`config.mk`:
```
export PLATFORM = asap7
export DESIGN_NAME = masked_sbox_codec
export DESIGN_NICKNAME = d
export VERILOG_FILES = /design/src/rtl/masked_codec_pkg.sv /design/src/rtl/codec_result_fifo.sv /design/src/rtl/masked_sbox_codec.sv
export SDC_FILE = /design/constraint.sdc
export NUM_CORES = 1
export LEC_CHECK = 0
export BUFFER_PORTS_ARGS = -buffer_cell BUFx2_ASAP7_75t_R
export CAP_MARGIN = 5
export CORE_UTILIZATION = 45
export CORNER = WC
export CTS_BUF_LIST = BUFx4_ASAP7_75t_R BUFx8_ASAP7_75t_R
export CTS_CLUSTER_DIAMETER = 30
export DETAILED_ROUTE_END_ITERATION = 8
export GPL_ROUTABILITY_DRIVEN = 1
export GPL_TIMING_DRIVEN = 0
export HOLD_SLACK_MARGIN = 15.0
export PLACE_DENSITY = 0.65
export SLEW_MARGIN = 30
export SYNTH_ARGS = -nofsm -noshare
export SYNTH_HDL_FRONTEND = slang
export SYNTH_SLANG_ARGS = --single-unit
```
`constraint.sdc`:
```
# times in ps, capacitances in fF
create_clock -name clk -period 2340 [get_ports clk]
set_clock_uncertainty 20 [all_clocks]
set_input_delay 234 -clock clk [delete_from_list [all_inputs] [get_ports clk]]
set_output_delay 234 -clock clk [all_outputs]
set_load 3 [all_outputs]
```
`src/rtl/masked_codec_pkg.sv`:
```
// Shared constants and helpers for the masked SKINNY S-box host codec.
// LFSR definition, share count and the 4-bit SKINNY S-box table.
package masked_codec_pkg;

  localparam int LFSR_W  = 80;
  localparam int TAP_A   = 79;
  localparam int TAP_B   = 78;
  localparam int TAP_C   = 42;
  localparam int TAP_D   = 41;
  localparam int NSHARES = 3;

  // Nibble i of the table is S(i): C 6 9 0 1 A 2 B 3 8 5 D 4 E 7 F
  localparam logic [63:0] SKINNY_SBOX4 = 64'hF7E4_D583_B2A1_096C;

  function automatic logic [LFSR_W-1:0] lfsr_step(
    input logic [LFSR_W-1:0] s
  );
    logic fb;
    fb = s[TAP_A] ^ s[TAP_B] ^ s[TAP_C] ^ s[TAP_D];
    return {s[LFSR_W-2:0], fb};
  endfunction

  function automatic logic [LFSR_W-1:0] lfsr_adv80(
    input logic [LFSR_W-1:0] s
  );
    logic [LFSR_W-1:0] t;
    t = s;
    for (int i = 0; i < LFSR_W; i++) begin
      t = lfsr_step(t);
    end
    return t;
  endfunction

  function automatic logic [7:0] skinny_sbox8(input logic [7:0] x);
    logic [5:0] hi;
    logic [5:0] lo;
    hi = {x[7:4], 2'b00};
    lo = {x[3:0], 2'b00};
    return {SKINNY_SBOX4[hi +: 4], SKINNY_SBOX4[lo +: 4]};
  endfunction

endpackage

```
`src/rtl/codec_result_fifo.sv`:
```
// First-word-fall-through result FIFO with an explicit occupancy count.
// Pointers wrap modulo DEPTH; the count register resolves full/empty.
module codec_result_fifo
  import masked_codec_pkg::*;
#(
  parameter int DEPTH = 4,
  parameter int W     = 8,
  parameter int CW    = $clog2(DEPTH + 1)
) (
  input  logic          clk,
  input  logic          rst,
  input  logic          push,
  input  logic [W-1:0]  wdata,
  input  logic          pop,
  output logic [W-1:0]  rdata,
  output logic [CW-1:0] count
);

  localparam int AW = $clog2(DEPTH);

  logic [W-1:0]  mem_q [DEPTH];
  logic [W-1:0]  mem_d [DEPTH];
  logic [AW-1:0] wr_ptr_q, wr_ptr_d;
  logic [AW-1:0] rd_ptr_q, rd_ptr_d;
  logic [CW-1:0] count_q, count_d;

  always_comb begin
    mem_d    = mem_q;
    wr_ptr_d = wr_ptr_q;
    rd_ptr_d = rd_ptr_q;
    count_d  = count_q;
    if (push) begin
      mem_d[wr_ptr_q] = wdata;
      wr_ptr_d        = wr_ptr_q + AW'(1);
    end
    if (pop) begin
      rd_ptr_d = rd_ptr_q + AW'(1);
    end
    unique case ({push, pop})
      2'b10:   count_d = count_q + CW'(1);
      2'b01:   count_d = count_q - CW'(1);
      default: count_d = count_q;
    endcase
  end

  always_ff @(posedge clk or posedge rst) begin
    if (rst) begin
      for (int i = 0; i < DEPTH; i++) begin
        mem_q[i] <= '0;
      end
      wr_ptr_q <= '0;
      rd_ptr_q <= '0;
      count_q  <= '0;
    end else begin
      mem_q    <= mem_d;
      wr_ptr_q <= wr_ptr_d;
      rd_ptr_q <= rd_ptr_d;
      count_q  <= count_d;
    end
  end

  assign rdata = mem_q[rd_ptr_q];
  assign count = count_q;

  // The credit scheme upstream must make both of these unreachable
  a_no_overflow: assert property (@(posedge clk) disable iff (rst)
    !(push && !pop && count_q == CW'(DEPTH)));
  a_no_underflow: assert property (@(posedge clk) disable iff (rst)
    !(pop && count_q == '0));

endmodule

```
`src/rtl/masked_sbox_codec.sv`:
```
// Host codec for the 3-share masked SKINNY S-box pair: masks bytes,
// feeds refresh randomness, and recombines results into a stream.
module masked_sbox_codec
  import masked_codec_pkg::*;
#(
  parameter int          LAT   = 3,
  parameter int          DEPTH = 4,
  parameter logic [79:0] SEED  = 80'h1
) (
  input  logic        clk,
  input  logic        rst,
  input  logic        in_valid,
  output logic        in_ready,
  input  logic [7:0]  in_data,
  output logic [7:0]  sh_in1,
  output logic [7:0]  sh_in2,
  output logic [7:0]  sh_in3,
  output logic [63:0] r_out,
  input  logic [7:0]  sh_out1,
  input  logic [7:0]  sh_out2,
  input  logic [7:0]  sh_out3,
  output logic        out_valid,
  input  logic        out_ready,
  output logic [7:0]  out_data,
  input  logic        seed_load,
  input  logic [79:0] seed
);

  localparam int CW = $clog2(DEPTH + 1);

  logic [LFSR_W-1:0] prng_q, prng_d;
  logic [7:0]        sh1_q, sh1_d;
  logic [7:0]        sh2_q, sh2_d;
  logic [7:0]        sh3_q, sh3_d;
  logic [63:0]       r_q, r_d;
  logic [LAT:0]      v_q, v_d;
  logic [CW-1:0]     infl_q, infl_d;

  logic          accept;
  logic          retire;
  logic          pop;
  logic [7:0]    din;
  logic [7:0]    result;
  logic [7:0]    fifo_head;
  logic [CW-1:0] fifo_cnt;
  logic [CW:0]   credit_used;

  assign accept      = in_valid & in_ready;
  assign retire      = v_q[LAT];
  assign result      = sh_out1 ^ sh_out2 ^ sh_out3;
  assign credit_used = {1'b0, infl_q} + {1'b0, fifo_cnt};
  assign in_ready    = !rst && !seed_load
                    && (credit_used < (CW + 1)'(DEPTH));
  assign out_valid   = fifo_cnt != '0;
  assign pop         = out_valid & out_ready;
  assign out_data    = out_valid ? fifo_head : 8'h00;

  always_comb begin
    prng_d = lfsr_adv80(prng_q);
    if (seed_load) begin
      prng_d = (seed == '0) ? SEED : seed;
    end
    // Idle cycles still emit a fresh sharing of zero
    din   = accept ? in_data : 8'h00;
    sh1_d = prng_q[7:0];
    sh2_d = prng_q[15:8];
    sh3_d = din ^ prng_q[7:0] ^ prng_q[15:8];
    r_d   = prng_q[79:16];
    v_d   = {v_q[LAT-1:0], accept};
    unique case ({accept, retire})
      2'b10:   infl_d = infl_q + CW'(1);
      2'b01:   infl_d = infl_q - CW'(1);
      default: infl_d = infl_q;
    endcase
  end

  always_ff @(posedge clk or posedge rst) begin
    if (rst) begin
      prng_q <= SEED;
      sh1_q  <= '0;
      sh2_q  <= '0;
      sh3_q  <= '0;
      r_q    <= '0;
      v_q    <= '0;
      infl_q <= '0;
    end else begin
      prng_q <= prng_d;
      sh1_q  <= sh1_d;
      sh2_q  <= sh2_d;
      sh3_q  <= sh3_d;
      r_q    <= r_d;
      v_q    <= v_d;
      infl_q <= infl_d;
    end
  end

  assign sh_in1 = sh1_q;
  assign sh_in2 = sh2_q;
  assign sh_in3 = sh3_q;
  assign r_out  = r_q;

  codec_result_fifo #(
    .DEPTH (DEPTH),
    .W     (8),
    .CW    (CW)
  ) u_fifo (
    .clk   (clk),
    .rst   (rst),
    .push  (retire),
    .wdata (result),
    .pop   (pop),
    .rdata (fifo_head),
    .count (fifo_cnt)
  );

  a_infl_no_underflow: assert property (@(posedge clk) disable iff (rst)
    !(retire && !accept && infl_q == '0));

endmodule

```
`asap7_excerpts/config.mk`:
```
# From asap7/config.mk (excerpt)
# A value set with ?= is a default, which the design's own settings replace.
export DONT_USE_CELLS          = *x1p*_ASAP7* *xp*_ASAP7*
export DONT_USE_CELLS          += SDF* ICG*
export PLACE_DENSITY ?= 0.60
export MIN_ROUTING_LAYER       ?= M2
export MIN_CLK_ROUTING_LAYER   ?= M4
export MAX_ROUTING_LAYER       ?= M7
```
`asap7_excerpts/tech.lef`:
```
# From asap7/lef/asap7_tech_1x_201209.lef (excerpt)
LAYER M2
  TYPE ROUTING ;
  DIRECTION HORIZONTAL ;
  WIDTH 0.018 ;
  PITCH 0.045 0.036 ;
END M2
LAYER M3
  TYPE ROUTING ;
  DIRECTION VERTICAL ;
  PITCH 0.036 ;
  WIDTH 0.018 ;
END M3
LAYER M4
  TYPE ROUTING ;
  DIRECTION HORIZONTAL ;
  PITCH 0.048 ;
  WIDTH 0.024 ;
END M4
LAYER M5
  TYPE ROUTING ;
  DIRECTION VERTICAL ;
  PITCH 0.048 ;
  WIDTH 0.024 ;
END M5
LAYER M6
  TYPE ROUTING ;
  DIRECTION HORIZONTAL ;
  PITCH 0.064 ;
  WIDTH 0.032 ;
END M6
LAYER M7
  TYPE ROUTING ;
  DIRECTION VERTICAL ;
  PITCH 0.064 ;
  WIDTH 0.032 ;
  TYPE ROUTING ;
  DIRECTION VERTICAL ;
END M7
# From asap7/lef/asap7sc7p5t_28_R_1x_220121a.lef (excerpt)
SITE asap7sc7p5t
  CLASS CORE ;
  SIZE 0.054 BY 0.270 ;
END asap7sc7p5t
```
`asap7_excerpts/setRC.tcl`:
```
# From asap7/setRC.tcl (excerpt)
# kohm/um and fF/um, for estimates until the routed wires are extracted.
set_layer_rc -layer M2 -resistance 4.62311E-02 -capacitance 1.84542E-01
set_layer_rc -layer M3 -resistance 3.63251E-02 -capacitance 1.53955E-01
set_layer_rc -layer M4 -resistance 2.03083E-02 -capacitance 1.89434E-01
set_layer_rc -layer M5 -resistance 1.93005E-02 -capacitance 1.71593E-01
set_layer_rc -layer M6 -resistance 1.18619E-02 -capacitance 1.76146E-01
set_layer_rc -layer M7 -resistance 1.25311E-02 -capacitance 1.47030E-01
set_wire_rc -signal -resistance 3.23151E-02 -capacitance 1.73323E-01
set_wire_rc -clock -resistance 5.13971E-02 -capacitance 1.44549E-01
```
`asap7_excerpts/cells.lib`:
```
/* Excerpt of the cell library that the flow read, with its values unchanged. Cells: for some kinds
   of gate, the type with the most total area after synthesis of run 1. It also covers part of the
   worst setup path after layout of run 1. Delay tables are given for some arcs of that path, cut to
   the rows and columns near its slews and loads. Where several tables fit an arc's edges, the
   slowest sets its delay; tables that set no delay on this path are left out. Units and nominal
   conditions, the same in each file, are given once. Everything else is left out. */
/* asap7/lib/NLDM/asap7sc7p5t_AO_RVT_SS_nldm_211120.lib.gz */
library (asap7sc7p5t_AO_RVT_SS_nldm_211120) {
  delay_model : table_lookup;
  capacitive_load_unit (1,ff);
  leakage_power_unit : "1pW";
  time_unit : "1ps";
  voltage_unit : "1V";
  nom_temperature : 100;
  nom_voltage : 0.63;
  operating_conditions (PVT_0P63V_100C) {
    process : 1;
    temperature : 100;
    voltage : 0.63;
  }
  cell (AO21x1_ASAP7_75t_R) {
    area : 0.08748;
    leakage_power () {
      value : 1595.57;
    }
    pin (Y) {
      direction : output;
      function : "(A1 * A2) + (B)";
      max_capacitance : 46.08;
    }
    pin (A1) {
      direction : input;
      capacitance : 0.514506;
    }
    pin (A2) {
      direction : input;
      capacitance : 0.528252;
    }
    pin (B) {
      direction : input;
      capacitance : 0.529141;
    }
  }
}
/* asap7/lib/NLDM/asap7sc7p5t_INVBUF_RVT_SS_nldm_220122.lib.gz */
library (asap7sc7p5t_INVBUF_RVT_SS_nldm_211120) {
  lu_table_template (delay_template_7x7_x1) {
    variable_1 : input_net_transition;
    variable_2 : total_output_net_capacitance;
  }
  cell (BUFx2_ASAP7_75t_R) {
    area : 0.0729;
    pin (Y) {
      direction : output;
      function : "A";
      max_capacitance : 92.16;
      timing () {
        related_pin : "A";
        timing_sense : positive_unate;
        timing_type : combinational;
        cell_rise (delay_template_7x7_x1) {
          index_1 ("10, 20, 40, 80");
          index_2 ("5.76, 11.52");
          values ( \
            "41.1868, 59.9505", \
            "44.8399, 63.53", \
            "51.6744, 70.2806", \
            "62.1418, 80.8792" \
          );
        }
        cell_fall (delay_template_7x7_x1) {
          index_1 ("5, 10, 20");
          index_2 ("2.88, 5.76, 11.52");
          values ( \
            "32.3373, 40.2369, 54.6986", \
            "33.9744, 41.8852, 56.3616", \
            "37.607, 45.5072, 60.0092" \
          );
        }
      }
    }
    pin (A) {
      direction : input;
      capacitance : 0.5065;
    }
  }
  cell (INVx1_ASAP7_75t_R) {
    area : 0.04374;
    leakage_power () {
      value : 707.158;
    }
    pin (Y) {
      direction : output;
      function : "!A";
      max_capacitance : 46.08;
    }
    pin (A) {
      direction : input;
      capacitance : 0.578766;
    }
  }
}
/* asap7/lib/NLDM/asap7sc7p5t_OA_RVT_SS_nldm_211120.lib.gz */
library (asap7sc7p5t_OA_RVT_SS_nldm_211120) {
  lu_table_template (delay_template_7x7_x1) {
    variable_1 : input_net_transition;
    variable_2 : total_output_net_capacitance;
  }
  cell (OA211x2_ASAP7_75t_R) {
    area : 0.11664;
    pin (Y) {
      direction : output;
      function : "(A1 * B * C) + (A2 * B * C)";
      max_capacitance : 92.16;
      timing () {
        related_pin : "B";
        timing_sense : positive_unate;
        timing_type : combinational;
        when : "(A1 * A2 * C)";
        cell_fall (delay_template_7x7_x1) {
          index_1 ("20, 40, 80");
          index_2 ("1.44, 2.88");
          values ( \
            "57.5715, 63.7942", \
            "64.5959, 70.8144", \
            "79.7972, 85.8514" \
          );
        }
      }
    }
    pin (A1) {
      direction : input;
      capacitance : 0.452518;
    }
    pin (A2) {
      direction : input;
      capacitance : 0.481403;
    }
    pin (B) {
      direction : input;
      capacitance : 0.364942;
    }
    pin (C) {
      direction : input;
      capacitance : 0.375156;
    }
  }
  cell (OA21x2_ASAP7_75t_R) {
    area : 0.10206;
    pin (Y) {
      direction : output;
      function : "(A1 * B) + (A2 * B)";
      max_capacitance : 92.16;
      timing () {
        related_pin : "A2";
        timing_sense : positive_unate;
        timing_type : combinational;
        cell_fall (delay_template_7x7_x1) {
          index_1 ("10, 20, 40");
          index_2 ("1.44, 2.88, 5.76");
          values ( \
            "37.5115, 42.8057, 51.4947", \
            "40.2472, 45.5464, 54.2292", \
            "46.4492, 51.7218, 60.1648" \
          );
        }
      }
    }
    pin (A1) {
      direction : input;
      capacitance : 0.513005;
    }
    pin (A2) {
      direction : input;
      capacitance : 0.542924;
    }
    pin (B) {
      direction : input;
      capacitance : 0.531608;
    }
  }
}
/* asap7/lib/NLDM/asap7sc7p5t_SEQ_RVT_SS_nldm_220123.lib */
library (asap7sc7p5t_SEQ_RVT_SS_nldm_220123) {
  lu_table_template (delay_template_7x7) {
    variable_1 : input_net_transition;
    variable_2 : total_output_net_capacitance;
  }
  cell (DFFASRHQNx1_ASAP7_75t_R) {
    area : 0.37908;
    leakage_power () {
      value : 4004.39;
    }
    pin (QN) {
      direction : output;
      function : "IQN";
      max_capacitance : 46.08;
      timing () {
        related_pin : "CLK";
        timing_sense : non_unate;
        timing_type : rising_edge;
        cell_rise (delay_template_7x7) {
          index_1 ("20, 40");
          index_2 ("0.72, 1.44");
          values ( \
            "80.9714, 89.1247", \
            "87.9139, 96.0466" \
          );
        }
      }
    }
    pin (CLK) {
      direction : input;
      capacitance : 0.433982;
    }
    pin (D) {
      direction : input;
      capacitance : 0.527811;
    }
    pin (RESETN) {
      direction : input;
      capacitance : 0.704025;
    }
    pin (SETN) {
      direction : input;
      capacitance : 1.02641;
    }
    ff (IQN,IQNN) {
      clear : "!SETN";
      clocked_on : "CLK";
      next_state : "!D";
      preset : "!RESETN";
    }
  }
}
/* asap7/lib/NLDM/asap7sc7p5t_SIMPLE_RVT_SS_nldm_211120.lib.gz */
library (asap7sc7p5t_SIMPLE_RVT_SS_nldm_211120) {
  lu_table_template (delay_template_7x7_x1) {
    variable_1 : input_net_transition;
    variable_2 : total_output_net_capacitance;
  }
  cell (NAND2x1_ASAP7_75t_R) {
    area : 0.08748;
    pin (Y) {
      direction : output;
      function : "(!A) + (!B)";
      max_capacitance : 46.08;
      timing () {
        related_pin : "B";
        timing_sense : negative_unate;
        timing_type : combinational;
        cell_fall (delay_template_7x7_x1) {
          index_1 ("80, 160, 320");
          index_2 ("0.72, 1.44, 2.88");
          values ( \
            "22.5577, 29.4689, 40.4363", \
            "28.3729, 38.0318, 53.0942", \
            "34.65, 47.8183, 68.7592" \
          );
        }
      }
    }
    pin (A) {
      direction : input;
      capacitance : 0.924899;
    }
    pin (B) {
      direction : input;
      capacitance : 0.924444;
    }
  }
  cell (NOR2x1_ASAP7_75t_R) {
    area : 0.08748;
    leakage_power () {
      value : 1352.53;
    }
    pin (Y) {
      direction : output;
      function : "(!A * !B)";
      max_capacitance : 46.08;
    }
    pin (A) {
      direction : input;
      capacitance : 0.940205;
    }
    pin (B) {
      direction : input;
      capacitance : 0.955654;
    }
  }
  cell (XNOR2x2_ASAP7_75t_R) {
    area : 0.16038;
    leakage_power () {
      value : 3279.96;
    }
    pin (Y) {
      direction : output;
      function : "(A * B) + (!A * !B)";
      max_capacitance : 92.16;
    }
    pin (A) {
      direction : input;
      capacitance : 0.902191;
    }
    pin (B) {
      direction : input;
      capacitance : 0.858791;
    }
  }
}
```
== Yosys cells after proc, flatten, opt, wreduce, memory -nomap -nowiden ==
Index checks and enable logic that the tools add are counted.
W data, S select, Z words.
Word-level totals
  register bits: 214
  input port bits: 117
  logic and storage cells: 298
Operators by class
  $add $sub $neg: 7
  $lt $le $gt $ge: 4
  equality and inequality tests: 4
  muxes and demuxes: 12
  bitwise logic cells: 248
  reductions and logical operators: 9
Operator list (count)
  $xor A1 B1 Y1: 240
  $mux W80: 2
  $logic_not A80 Y1: 1
  $mux W8: 5
  $bwmux W32: 1
  $xor A8 B8 Y8: 4
  $bmux W8 S2: 1
  $demux W8 S2: 1
  $pmux W3 S2: 2
  $add A3 B1 Y3 const B: 2
  $ge A3 B3 Y1 const B: 2
  $not A2 Y3: 2
  $sub A3 B1 Y3 const B: 2
  $add A2 B1 Y2 const B: 2
  $add A3 B3 Y4: 1
  $eq A2 B1 Y1 const B: 2
  $eq A2 B2 Y1 const B: 2
  $lt A4 B3 Y1 const B: 1
  $reduce_bool A2 Y1: 2
  $logic_and A1 B1 Y1: 3
  $lt A3 B1 Y1 const B: 1
  $reduce_bool A3 Y1: 1
  $and A1 B1 Y1: 2
  $logic_not A1 Y1: 2

== Depth between registers and ports, before layout ==
Gate-level depths: netlist of run 1.
  depth in word-level cells: 7
  mapped depth: 7
  mapped depth without buffers: 5

== By module ==
From an unflattened synthesis of run 1, not the netlist that was laid out.
Unflattened totals
  cell total of the unflattened synthesis: 987
  area, all modules: 156.895 sq um
Modules (own cells, without submodules)
  masked_sbox_codec: times used 1, cells each 786, area an instance 126.773 sq um
  codec_result_fifo: times used 1, cells each 201, area an instance 30.122 sq um

== Worst setup path after synthesis of run 1 ==
No wires, ideal clock.
  path kind: input-to-output
  from: input seed_load
  to: output in_ready
  data arrival time: 394.9 ps
  required time: 2086.0 ps
  slack: 1691.1 ps
  stages: 4
  cells stage by stage: BUFx2 > NOR2x1 > OA211x2 > BUFx6f
On the way
  word-level cells in the longest chain between the ends: 3
Ends and longest elaborated chain
  from (decl): RTL line masked_sbox_codec.sv:25  | input logic seed_load,
  $logic_not A1 Y1: RTL line masked_sbox_codec.sv:52  | assign in_ready = !rst && !seed_load
  $logic_and A1 B1 Y1: RTL line masked_sbox_codec.sv:52
  $logic_and A1 B1 Y1: RTL line masked_sbox_codec.sv:53  | && (credit_used < (CW + 1)'(DEPTH));
  to (decl): RTL line masked_sbox_codec.sv:13  | output logic in_ready,
No other way between the ends.

== Final worst setup path of run 1 ==
  from: register u_fifo.rd_ptr_q[0]
  to: output out_data[1]
On the way
  word-level cells in the longest chain between the ends: 5
Ends and longest elaborated chain
  from (decl): RTL line codec_result_fifo.sv:24  | logic [AW-1:0] rd_ptr_q, rd_ptr_d;
  from (signal assigned): RTL line codec_result_fifo.sv:57  | rd_ptr_q <= rd_ptr_d;
  $not A2 Y3 (not written as such): RTL line codec_result_fifo.sv:62  | assign rdata = mem_q[rd_ptr_q];
  $bmux W8 S2: RTL line codec_result_fifo.sv:62
  $mux W8 (not written as such) (2 in a row): RTL line codec_result_fifo.sv:62
  $mux W8: RTL line masked_sbox_codec.sv:56  | assign out_data = out_valid ? fifo_head : 8'h00;
  to (decl): RTL line masked_sbox_codec.sv:24  | output logic [7:0] out_data,
No other way between the ends. The select of a mux whose other input is x is not followed.

== The excerpt's cells in the synthesized netlist of run 1 ==
Cells by type
  DFFASRHQNx1: count 214, area of all instances 81.123 sq um
  XNOR2x2: count 197, area of all instances 31.595 sq um
  INVx1: count 200, area of all instances 8.748 sq um
  AO21x1: count 71, area of all instances 6.211 sq um
  NOR2x1: count 62, area of all instances 5.424 sq um
  NAND2x1: count 59, area of all instances 5.161 sq um
  BUFx2: count 32, area of all instances 2.333 sq um
  OA211x2: count 18, area of all instances 2.100 sq um
  OA21x2: count 20, area of all instances 2.041 sq um
  types not in the excerpt (18): count 113, area of all instances 12.597 sq um
  all cells: count 986, area of all instances 157.333 sq um

== Cell delays on the worst setup path of the routed design of run 1 ==
Extracted parasitics: loads include the wires, and delays are computed at the effective capacitance, not at the whole load.
Start of the path
  path kind: reg-to-output
  launch clock arrival: 142.6 ps
Arc by arc
  DFFASRHQNx1: arc CLK->QN, edge in and out rise->rise, wire delay to the input 0.0 ps, input transition 22.4 ps, fanout 1, load 0.59 fF, cell delay 80.3 ps, arrival at the output 223.0 ps
  BUFx2: arc A->Y, edge in and out rise->rise, wire delay to the input 0.0 ps, input transition 27.1 ps, fanout 7, load 7.47 fF, cell delay 51.6 ps, arrival at the output 274.6 ps
  BUFx2: arc A->Y, edge in and out rise->rise, wire delay to the input 2.6 ps, input transition 62.3 ps, fanout 10, load 11.01 fF, cell delay 73.9 ps, arrival at the output 351.0 ps
  NAND2x1: arc B->Y, edge in and out rise->fall, wire delay to the input 1.7 ps, input transition 87.7 ps, fanout 1, load 0.46 fF, cell delay 20.5 ps, arrival at the output 373.3 ps
  OA211x2: arc B->Y, edge in and out fall->fall, wire delay to the input 0.0 ps, input transition 24.1 ps, fanout 1, load 0.66 fF, cell delay 55.7 ps, arrival at the output 428.9 ps
  OA21x2: arc A2->Y, edge in and out fall->fall, wire delay to the input 0.1 ps, input transition 21.7 ps, fanout 1, load 0.66 fF, cell delay 37.9 ps, arrival at the output 466.9 ps
  BUFx2: arc A->Y, edge in and out fall->fall, wire delay to the input 0.1 ps, input transition 13.8 ps, fanout 1, load 3.36 fF, cell delay 36.5 ps, arrival at the output 503.4 ps
At the end point
  data arrival time: 503.8 ps
  required time: 2086.0 ps
  slack: 1582.2 ps

==> metrics.cfg, run 1 <==
[clocking]
post_cts_resized = 0
cts_root_buf = BUFx4
cts.sinks = 214
clock_latency_ps = 143
cts_tree = built
hold_buffers = 0
cts_buffers = 27
h-tree-depth = 1
cts_buffer_depth = 3
post-cts-setup-buffers = 0
clkTransAtPathRegs_ps = 22

[critical_path]
critPathLaunchType = register
cp_max_fo = 10
cp_slowest_cell = DFFASRHQNx1
cpMostUsedCell = BUFx2
critical_path.top_delay_family = buffers and inverters
cpPeakStageDelay_ps = 80
worstPathCellList = BUFx2 > BUFx2 > NAND2x1 > OA211x2 > OA21x2 > BUFx2
end_kind = output pin
worstPathRequired_ps = 2086
critPathArrivalTime_ps = 504
crit_type = register to output pin
critical_path_buf_inv_count = 3

[final_layout]
antennaDiodeCount = 0
areaGrowthSynthToFinish_pct = 24.3
drive_gt1_share_pct = 38.8
final_core_util_pct = 57.2
fin_nets = 1567
layout_common_cells = 245 x BUFx2, 214 x DFFASRHQNx1, 214 x TIEHIx1
mostFrequentLayoutCell = BUFx2
stdcell_area_um2 = 196

[floorplanning]
core_um2 = 342
die_h_um = 20.7
start_util_pct = 46.0
num_io_pins = 215
chipWidth_um = 20.7
rows = 68
die-area_um2 = 428

[yosys]
syn_area_per_cell_um2 = 0.160
ys_ff_latch = 214
ys_seq_area_share_pct = 51.6
synth_warnings = 1
ys_top_cells_by_area = DFFASRHQNx1 52%, XNOR2x2 20%, INVx1 5.6%
netlist_area_um2 = 157
synth_top_area_cell = DFFASRHQNx1
synth_top_cell_area_share_pct = 51.6
synth_cell_type_count = 27
synth_cells = 986

[grt]
overflow = 0
grt_pass1_wl_mm = 5.16
grt_pass1_vias = 9556
grt_start_max_net_pins = 29
track_usage_pct = 9.47

[timing]
slew_viol_final = 0
final-hold-violation-count = 0
finalSetupViolations = 0
fin_crit_sh_pct = 32.4
layout_min_cycle_time_ps = 758
maxSlewHeadroom_pct = 61.5
fmax_mhz = 1320
finalSetupTns_ps = 0
tightest_slew_ps = 123
grt_setup_unrepaired = no

[placed_design]
dp_hpwl_mm = 2.68
place_congestion = 0.564
postPlaceCellArea_um2 = 189
portBuffers = 213

[routing]
drc = 0
avgViaCountPerCell = 6.24
first_pass_iters = 4
vias = 10000
drtIter0Drc = 139
finalWirelength_mm = 3.40
wl_per_cell_um = 2.12
ant_nets = 0

[worst_hold_path]
hp-class = register to register

[flow_run]
max-cap-violations = 0

[outcome]
status = completed

-- flip-flops by register name, indices dropped and copies added, names as in the netlist --
signal / cells
prng_q: 80
r_out: 64
u_fifo.mem_q: 32
sh_in1: 8
sh_in2: 8
sh_in3: 8
v_q: 4
infl_q: 3
u_fifo.count: 3
u_fifo.rd_ptr_q: 2
u_fifo.wr_ptr_q: 2
-- logic make-up after synthesis --
logic type,count (synthesis),synth area share (%)
AO/OA/AOI/OAI,147,9.61
XOR/XNOR,207,21.1
buffers and inverters,234,7.19
flip-flops,214,51.6
other,1,0.0278
AND/OR/NAND/NOR,183,10.5
-- layer usage --
metal  vias to the layer above  GRT usage [%]  wire length (µm)
M7                           -              0                 0
M6                           0              0                 0
M5                           0           2.65               149
M4                         150           3.57               395
M3                         614           19.0              1640
M2                        5539           21.3              1210
M1                        3702              -                 -
-- Yosys cell counts --
master	count
OA31x2	1
OR3x1	4
BUFx3	1
AOI22x1	1
OR4x1	14
OA22x2	1
AND3x1	16
XOR2x2	10
OR5x2	1
OR2x2	3
TIEHIx1	1
DFFASRHQNx1	214
OAI21x1	33
NOR2x1	62
BUFx2	32
OA21x2	20
BUFx6f	1
AOI211x1	1
OR5x1	9
XNOR2x2	197
AND2x2	14
INVx1	200
AND4x1	1
OA211x2	18
NAND2x1	59
AO21x1	71
AO211x2	1
-- worst paths after layout --
kind                                    startpoint     endpoint  slack [ps]  cells past startpoint
worst max-delay path            u_fifo.rd_ptr_q[0]  out_data[1]        1582                      6
worst min-delay path                        v_q[1]       v_q[2]          44                      1
worst max register to register           prng_q[8]    prng_q[4]        1894                      5
worst min register to register              v_q[1]       v_q[2]          44                      1
max in group asynchronous                      rst    r_out[44]        1977                      7
min in group asynchronous                      rst    infl_q[1]          83                      2
-- worst register-to-register path: stages, from the launching register on --
cell and delay, ps:
DFFASRHQNx1 122, XNOR2x2 80, XNOR2x2 52, XNOR2x2 62, XOR2x2 52, AO21x1 27
-- cell type report --
class / instances / area [µm²]
Multi-Input combinational cell: 537 / 64.9
Buffer: 34 / 2.57
Timing Repair Buffer: 222 / 18.2
Clock buffer: 45 / 6.71
Tap cell: 136 / 3.97
Clock inverter: 1 / 0.0583
Sequential cell: 214 / 81.1
Tie cell: 214 / 9.36
Inverter: 200 / 8.79
Fill cell: 1842 / 146
-- through the flow --
step	std cells	hold slack [ps]	setup WS, ps
2_1_floorplan	1199	47.2	788
3_3_place_gp	1548	48.3	392
3_5_place_dp	1557	49.5	1619
4_1_cts	1603	43.8	1577
5_1_grt	1603	47.7	1555
6_report	1603	44.2	1582
Power of run 1 is left out: the tool's default activity adds up to more than one toggle a clock period on the data nets, which glitch-free logic cannot reach.
==> inputs of run 2 (changes only) <==
PLACE_DENSITY = 0.67   (was 0.65)
clock period = 650 ps   (was 2340 ps; I/O delays follow)
==> metrics.cfg, run 2 (same netlist as run 1, synthesis figures left out) <==
[outcome]
status = completed  ; unchanged

[timing]
final-hold-violation-count = 0  ; unchanged
slew_viol_final = 0  ; unchanged
maxSlewHeadroom_pct = 49.1  ; was 61.5%
fin_crit_sh_pct = 90.4
setup_slack_ps = 62.3  ; was 1582 ps
tightest_slew_ps = 163  ; was 123 ps
layout_min_cycle_time_ps = 588
fmax_mhz = 1700
grt_setup_unrepaired = no  ; unchanged
finalSetupViolations = 0  ; unchanged

[critical_path]
critPathArrivalTime_ps = 503  ; was 504 ps
critPathLaunchType = register  ; unchanged
rr_endpoint = prng_q[10]  ; was prng_q[4]
worstPathRequired_ps = 565  ; was 2086 ps
r2r_start = prng_q[15]  ; was prng_q[8]
cp_max_fo = 10  ; unchanged
regToRegSetupSlack_ps = 192  ; was 1894 ps
end_kind = output pin  ; unchanged
crit_type = register to output pin  ; unchanged
reg2reg_depth = 6  ; was 5

[floorplanning]
num_io_pins = 215  ; unchanged
die-area_um2 = 428  ; unchanged
die_h_um = 20.7  ; unchanged
start_util_pct = 46.0  ; unchanged
chipWidth_um = 20.7  ; unchanged
rows = 68  ; unchanged
core_um2 = 342  ; unchanged

[placed_design]
dp_hpwl_mm = 2.60  ; was 2.68 mm
dp_slack_ps = 185  ; was 1619 ps
portBuffers = 213  ; unchanged
place_congestion = 0.558  ; was 0.564

[final_layout]
drive_gt1_share_pct = 51.3  ; was 38.8%
largest-register = prng_q  ; unchanged
antennaDiodeCount = 0  ; unchanged
mostFrequentLayoutCell = BUFx2  ; unchanged
largest_reg_flops = 80  ; unchanged
fin_nets = 1943  ; was 1567
areaGrowthSynthToFinish_pct = 41.3  ; was 24.3%
layout_common_cells = 626 x BUFx2, 214 x DFFASRHQNx1, 214 x TIEHIx1  ; was 245 x BUFx2, 214 x DFFASRHQNx1, 214 x TIEHIx1

[routing]
finalWirelength_mm = 3.68  ; was 3.40 mm
drtIter0Drc = 243  ; was 139
m3_length_mm = 1.90  ; was 1.64 mm
vias = 11700  ; was 10.0k
first_pass_iters = 4  ; unchanged
drc = 0  ; unchanged
wl_per_cell_um = 1.86  ; was 2.12 µm
dr_wl_m4_um = 388  ; was 395 µm
ant_nets = 0  ; unchanged
avgViaCountPerCell = 5.89  ; was 6.24
m2Wirelength_mm = 1.26  ; was 1.21 mm

[clocking]
cts_root_buf = BUFx4  ; unchanged
post-cts-setup-buffers = 0  ; unchanged
clkTransAtPathRegs_ps = 23  ; was 22 ps
hold_buffers = 322  ; was 0
h-tree-depth = 1  ; unchanged
cts_buffers = 27  ; unchanged
cts_buffer_depth = 3  ; unchanged
cts_tree = built  ; unchanged
post_cts_resized = 0  ; unchanged
cts.sinks = 214  ; unchanged
clock_latency_ps = 144  ; was 143 ps

[worst_hold_path]
hold_depth = 5  ; was 1
hp-class = primary input to register  ; was register to register
hold_end = infl_q[1]  ; was v_q[2]
hp-start = in_valid  ; was v_q[1]

[grt]
grtUsagem4_pct = 2.80  ; was 3.57%
grt_pass1_vias = 11100  ; was 9556
track_usage_pct = 10.1  ; was 9.47%
overflow = 0  ; unchanged
use_m2_pct = 22.5  ; was 21.3%
grt_start_max_net_pins = 68  ; was 29
busiest_layer = M2  ; unchanged
grt_pass1_wl_mm = 5.60  ; was 5.16 mm
m3_usage_pct = 21.4  ; was 19.0%

[flow_run]
max-cap-violations = 0  ; unchanged

[run 2: worst max-delay path by stage]
stage	from	end	slack, ps	depth (start not counted)
global route	u_fifo.rd_ptr_q[0]	out_data[6]	37	6
CTS	u_fifo.rd_ptr_q[0]	out_data[4]	58	6
finish	u_fifo.rd_ptr_q[0]	out_data[5]	62	6
detailed placement	seed[5]	prng_q[0]	185	6
global placement	rst	prng_q[0]	-40	2
floorplan	rst	prng_q[0]	129	1
[run 2: per-stage QoR]
stage / utilization (%) / area, µm² / cells / hold slack (ps) / TNS (ps)
6_report: 65.0 / 222 / 1981 / 26.9 / 0
5_1_grt: 65.0 / 222 / 1981 / 18.6 / 0
4_1_cts: 63.7 / 218 / 1921 / -23.2 / 0
3_5_place_dp: 54.8 / 188 / 1551 / 49.6 / 0
3_3_place_gp: 54.4 / 186 / 1548 / 48.1 / -39.7
2_1_floorplan: - / 167 / 1199 / 47.2 / 0
[run 2: final cells by class]
cell class,count,area (µm²)
clock buffer,43,6.58
sequential,214,81.1
fill,1652,120
clock inverter,5,0.350
tie,214,9.36
buffer,34,2.57
inverter,200,8.89
multi-input combinational,537,64.9
timing repair buffer,598,44.7
tap,136,3.97
[run 2: routing by layer]
metal  part of all wire, %  up-vias
M4                      11      154
M7                       0        -
M2                      34     6321
M6                       0        0
M5                     3.5        0
M3                      52      736
M1                       -     4456
[run 2: worst max-delay path: stages, from the launching register on]
cell	delay, ps
DFFASRHQNx1	81
BUFx2	49
BUFx2	74
NAND2x1	21
OA211x2	57
OA21x2	37
BUFx2	36
Power of run 2 is left out for the same reason.
==> inputs of run 3 (changes only) <==
ABC_AREA = 1   (was default)
PLACE_DENSITY = 0.66   (was 0.67)
==> metrics.cfg, run 3 <==
[yosys]
synth_simple_gate_area_share_pct = 19.3  ; was 10.5%
ys_top_cells_by_area = DFFASRHQNx1 43%, XOR2x2 12%, NAND2x1 9.2%  ; was DFFASRHQNx1 52%, XNOR2x2 20%, INVx1 5.6%
synth_cells = 1316  ; was 986
syn_area_per_cell_um2 = 0.142  ; was 0.160 µm²
synth_top_cell_area_share_pct = 43.4  ; was 51.6%
synth_top_area_cell = DFFASRHQNx1  ; unchanged
synth_cell_type_count = 33  ; was 27
synth_comb_area_leader = simple AND/OR/NAND/NOR gates  ; was XOR/XNOR gates
synth_warnings = 1  ; unchanged
synth_ff_type = DFFASRHQNx1  ; unchanged
synth-compound-area-share_pct = 12.2  ; was 9.61%
synth_fa_ha_area_share_pct = 0  ; unchanged
post-synth-top-count-cell = INVx1  ; was DFFASRHQNx1
synth_common_cells = 248 x INVx1, 214 x DFFASRHQNx1, 197 x NAND2x1  ; was 214 x DFFASRHQNx1, 200 x INVx1, 197 x XNOR2x2
synthXorXnorAreaFrac_pct = 17.7  ; was 21.1%
netlist_area_um2 = 187  ; was 157 µm²
async_flop_share_pct = 100  ; unchanged
ys_ff_latch = 214  ; unchanged
ys_seq_area_share_pct = 43.4  ; was 51.6%

[grt]
track_usage_pct = 10.7  ; was 10.1%
grt_pass1_wl_mm = 6.89  ; was 5.60 mm
grt_start_max_net_pins = 70  ; was 68
grt_pass1_vias = 13500  ; was 11.1k
overflow = 0  ; unchanged

[routing]
vias = 13900  ; was 11.7k
m2Wirelength_mm = 1.67  ; was 1.26 mm
drtIter0Drc = 182  ; was 243
dr_wl_m4_um = 354  ; was 388 µm
ant_nets = 0  ; unchanged
m3_length_mm = 2.28  ; was 1.90 mm
finalWirelength_mm = 4.47  ; was 3.68 mm
wl_per_cell_um = 1.91  ; was 1.86 µm
drc = 0  ; unchanged
first_pass_iters = 4  ; unchanged
routed.top_layer = M5  ; unchanged
avgViaCountPerCell = 5.95  ; was 5.89

[outcome]
status = completed  ; unchanged

[worst_hold_path]
hold_end = u_fifo.mem_q[24]  ; was infl_q[1]
hold_depth = 6  ; was 5
hp-class = primary input to register  ; unchanged
hp-start = sh_out3[0]  ; was in_valid

[timing]
tightest_slew_ps = 161  ; was 163 ps
finalSetupTns_ps = 0  ; unchanged
finalSetupViolations = 0  ; unchanged
fmax_mhz = 1700  ; about the same
grt_setup_unrepaired = no  ; unchanged
slew_viol_final = 0  ; unchanged
setup_slack_ps = 60.9  ; was 62.3 ps
fin_crit_sh_pct = 90.6  ; was 90.4%
maxSlewHeadroom_pct = 49.8  ; was 49.1%
final-hold-violation-count = 0  ; unchanged
layout_min_cycle_time_ps = 589  ; was 588 ps

[floorplanning]
rows = 75  ; was 68
start_util_pct = 45.4  ; was 46.0%
die-area_um2 = 501  ; was 428 µm²
core_um2 = 412  ; was 342 µm²
chipWidth_um = 22.4  ; was 20.7 µm
die_h_um = 22.4  ; was 20.7 µm
num_io_pins = 215  ; unchanged

[final_layout]
fill_cells = 2208  ; was 1652
layout_common_cells = 626 x BUFx2, 246 x INVx1, 214 x DFFASRHQNx1, 214 x TIEHIx1, 197 x NAND2x1  ; was 626 x BUFx2, 214 x DFFASRHQNx1, 214 x TIEHIx1
drive_gt1_share_pct = 45.1  ; was 51.3%
antennaDiodeCount = 0  ; unchanged
largest-register = prng_q  ; unchanged
areaGrowthSynthToFinish_pct = 35.4  ; was 41.3%
fin_nets = 2281  ; was 1943
largest_reg_flops = 80  ; unchanged
mostFrequentLayoutCell = BUFx2  ; unchanged

[clocking]
h-tree-depth = 1  ; unchanged
cts_buffer_depth = 3  ; unchanged
cts.sinks = 214  ; unchanged
cts_buffers = 28  ; was 27
cts_root_buf = BUFx4  ; unchanged
clock_latency_ps = 151  ; was 144 ps
cts_tree = built  ; unchanged
clkTransAtPathRegs_ps = 23  ; about the same

[critical_path]
regToRegSetupSlack_ps = 165  ; was 192 ps
cp_max_fo = 10  ; unchanged
critical_path_buf_inv_count = 3  ; unchanged
cpPeakStageDelay_ps = 116  ; was 81 ps
critical_path.top_delay_family = buffers and inverters  ; unchanged
critPathLaunchType = register  ; unchanged
reg2reg_depth = 8  ; was 6
cp_slowest_cell = DFFASRHQNx1  ; unchanged
worstPathRequired_ps = 565  ; about the same
critPathArrivalTime_ps = 504  ; was 503 ps
r2r_start = prng_q[15]  ; unchanged
crit_type = register to output pin  ; unchanged
end_kind = output pin  ; unchanged
cpMostUsedCell = BUFx2  ; unchanged
worstPathCellList = BUFx2 > BUFx2 > AO21x1 > AO21x1 > AOI21x1 > BUFx2  ; was BUFx2 > BUFx2 > NAND2x1 > OA211x2 > OA21x2 > BUFx2
rr_endpoint = prng_q[10]  ; unchanged

[placed_design]
portBuffers = 214  ; was 213
dp_slack_ps = 111  ; was 185 ps
dp_hpwl_mm = 3.22  ; was 2.60 mm
place_congestion = 0.558  ; about the same

[flow_run]
max-cap-violations = 0  ; unchanged

run 3: changes by cell type in the layout (fill, tap and decap cells not counted), sizes merged, moves of 31 or more:
cell / previous run / this run
NOR2: 62 / 108
AND2: 14 / 45
INV: 205 / 261
XNOR2: 197 / 59
NAND2: 59 / 199
XOR2: 10 / 147
AOI21: 0 / 65
run 3: layout make-up:
class	instances	area, µm²	area share [%]
Clock buffer	41	6.59	2.60
Multi-Input combinational cell	817	92.0	36.3
Clock inverter	9	0.583	0.230
Sequential cell	214	81.1	32.0
Buffer	32	2.70	1.06
Timing Repair Buffer	605	45.2	17.8
Tie cell	214	9.36	3.70
Inverter	252	11.4	4.48
Tap cell	150	4.37	1.73
run 3: worst max-delay path by stage:
stage,start,end,slack [ps],cells after the start
4_1_cts,u_fifo.rd_ptr_q[1],out_data[6],0.2,6
2_1_floorplan,rst,infl_q[0],75,7
5_1_grt,u_fifo.rd_ptr_q[1],out_data[6],37,6
3_3_place_gp,rst,infl_q[0],-65,8
6_report,u_fifo.rd_ptr_q[1],out_data[6],61,6
3_5_place_dp,rst,infl_q[0],111,10
run 3: per-layer routing:
| metal | GRT usage [%] | vias up |
|---|---|---|
| M3 | 22.9 | 677 |
| M5 | 2.62 | 0 |
| M6 | 0 | 0 |
| M4 | 2.30 | 175 |
| M7 | 0 | - |
| M1 | - | 5422 |
| M2 | 24.2 | 7617 |
run 3: per-stage QoR:
stage / area, µm² / hold WS (ps) / std cells / utilization, %
floorplan: 196 / 47.2 / 1529 / -
global placement: 216 / 48.1 / 1893 / 52.5
detailed placement: 218 / 48.2 / 1896 / 52.8
CTS: 251 / 15.0 / 2304 / 60.9
global route: 253 / 15.1 / 2334 / 61.4
finish: 253 / 26.3 / 2334 / 61.4
run 3: kinds of logic (layout without fill, tap and decap cells):
logic type                after synthesis  in the layout
xor gates and xnor gates              206            206
other                                   1            214
buffers and inverters                 284            939
AOI/OAI and AO/OA                     218            218
DFF                                   214            214
and+or+nand+nor                       393            393
run 3: worst min-delay path, delay by kind of cell:
| kind | cells | cell delay (ps) |
|---|---|---|
| buffers and inverters | 2 | 53 |
| and+or+nand+nor | 1 | 14 |
| AOI/OAI and AO/OA | 1 | 24 |
| xor gates and xnor gates | 2 | 65 |
run 3: timing repair:
| item | CTS | global route |
|---|---|---|
| setup buffers | 0 | 3 |
| endpoints found under the hold margin | 214 | 36 |
| endpoints found under the setup margin | 0 | 8 |
| hold buffers | 358 | 27 |
| resized for setup | 0 | 1 |
Power of run 3 is left out for the same reason.
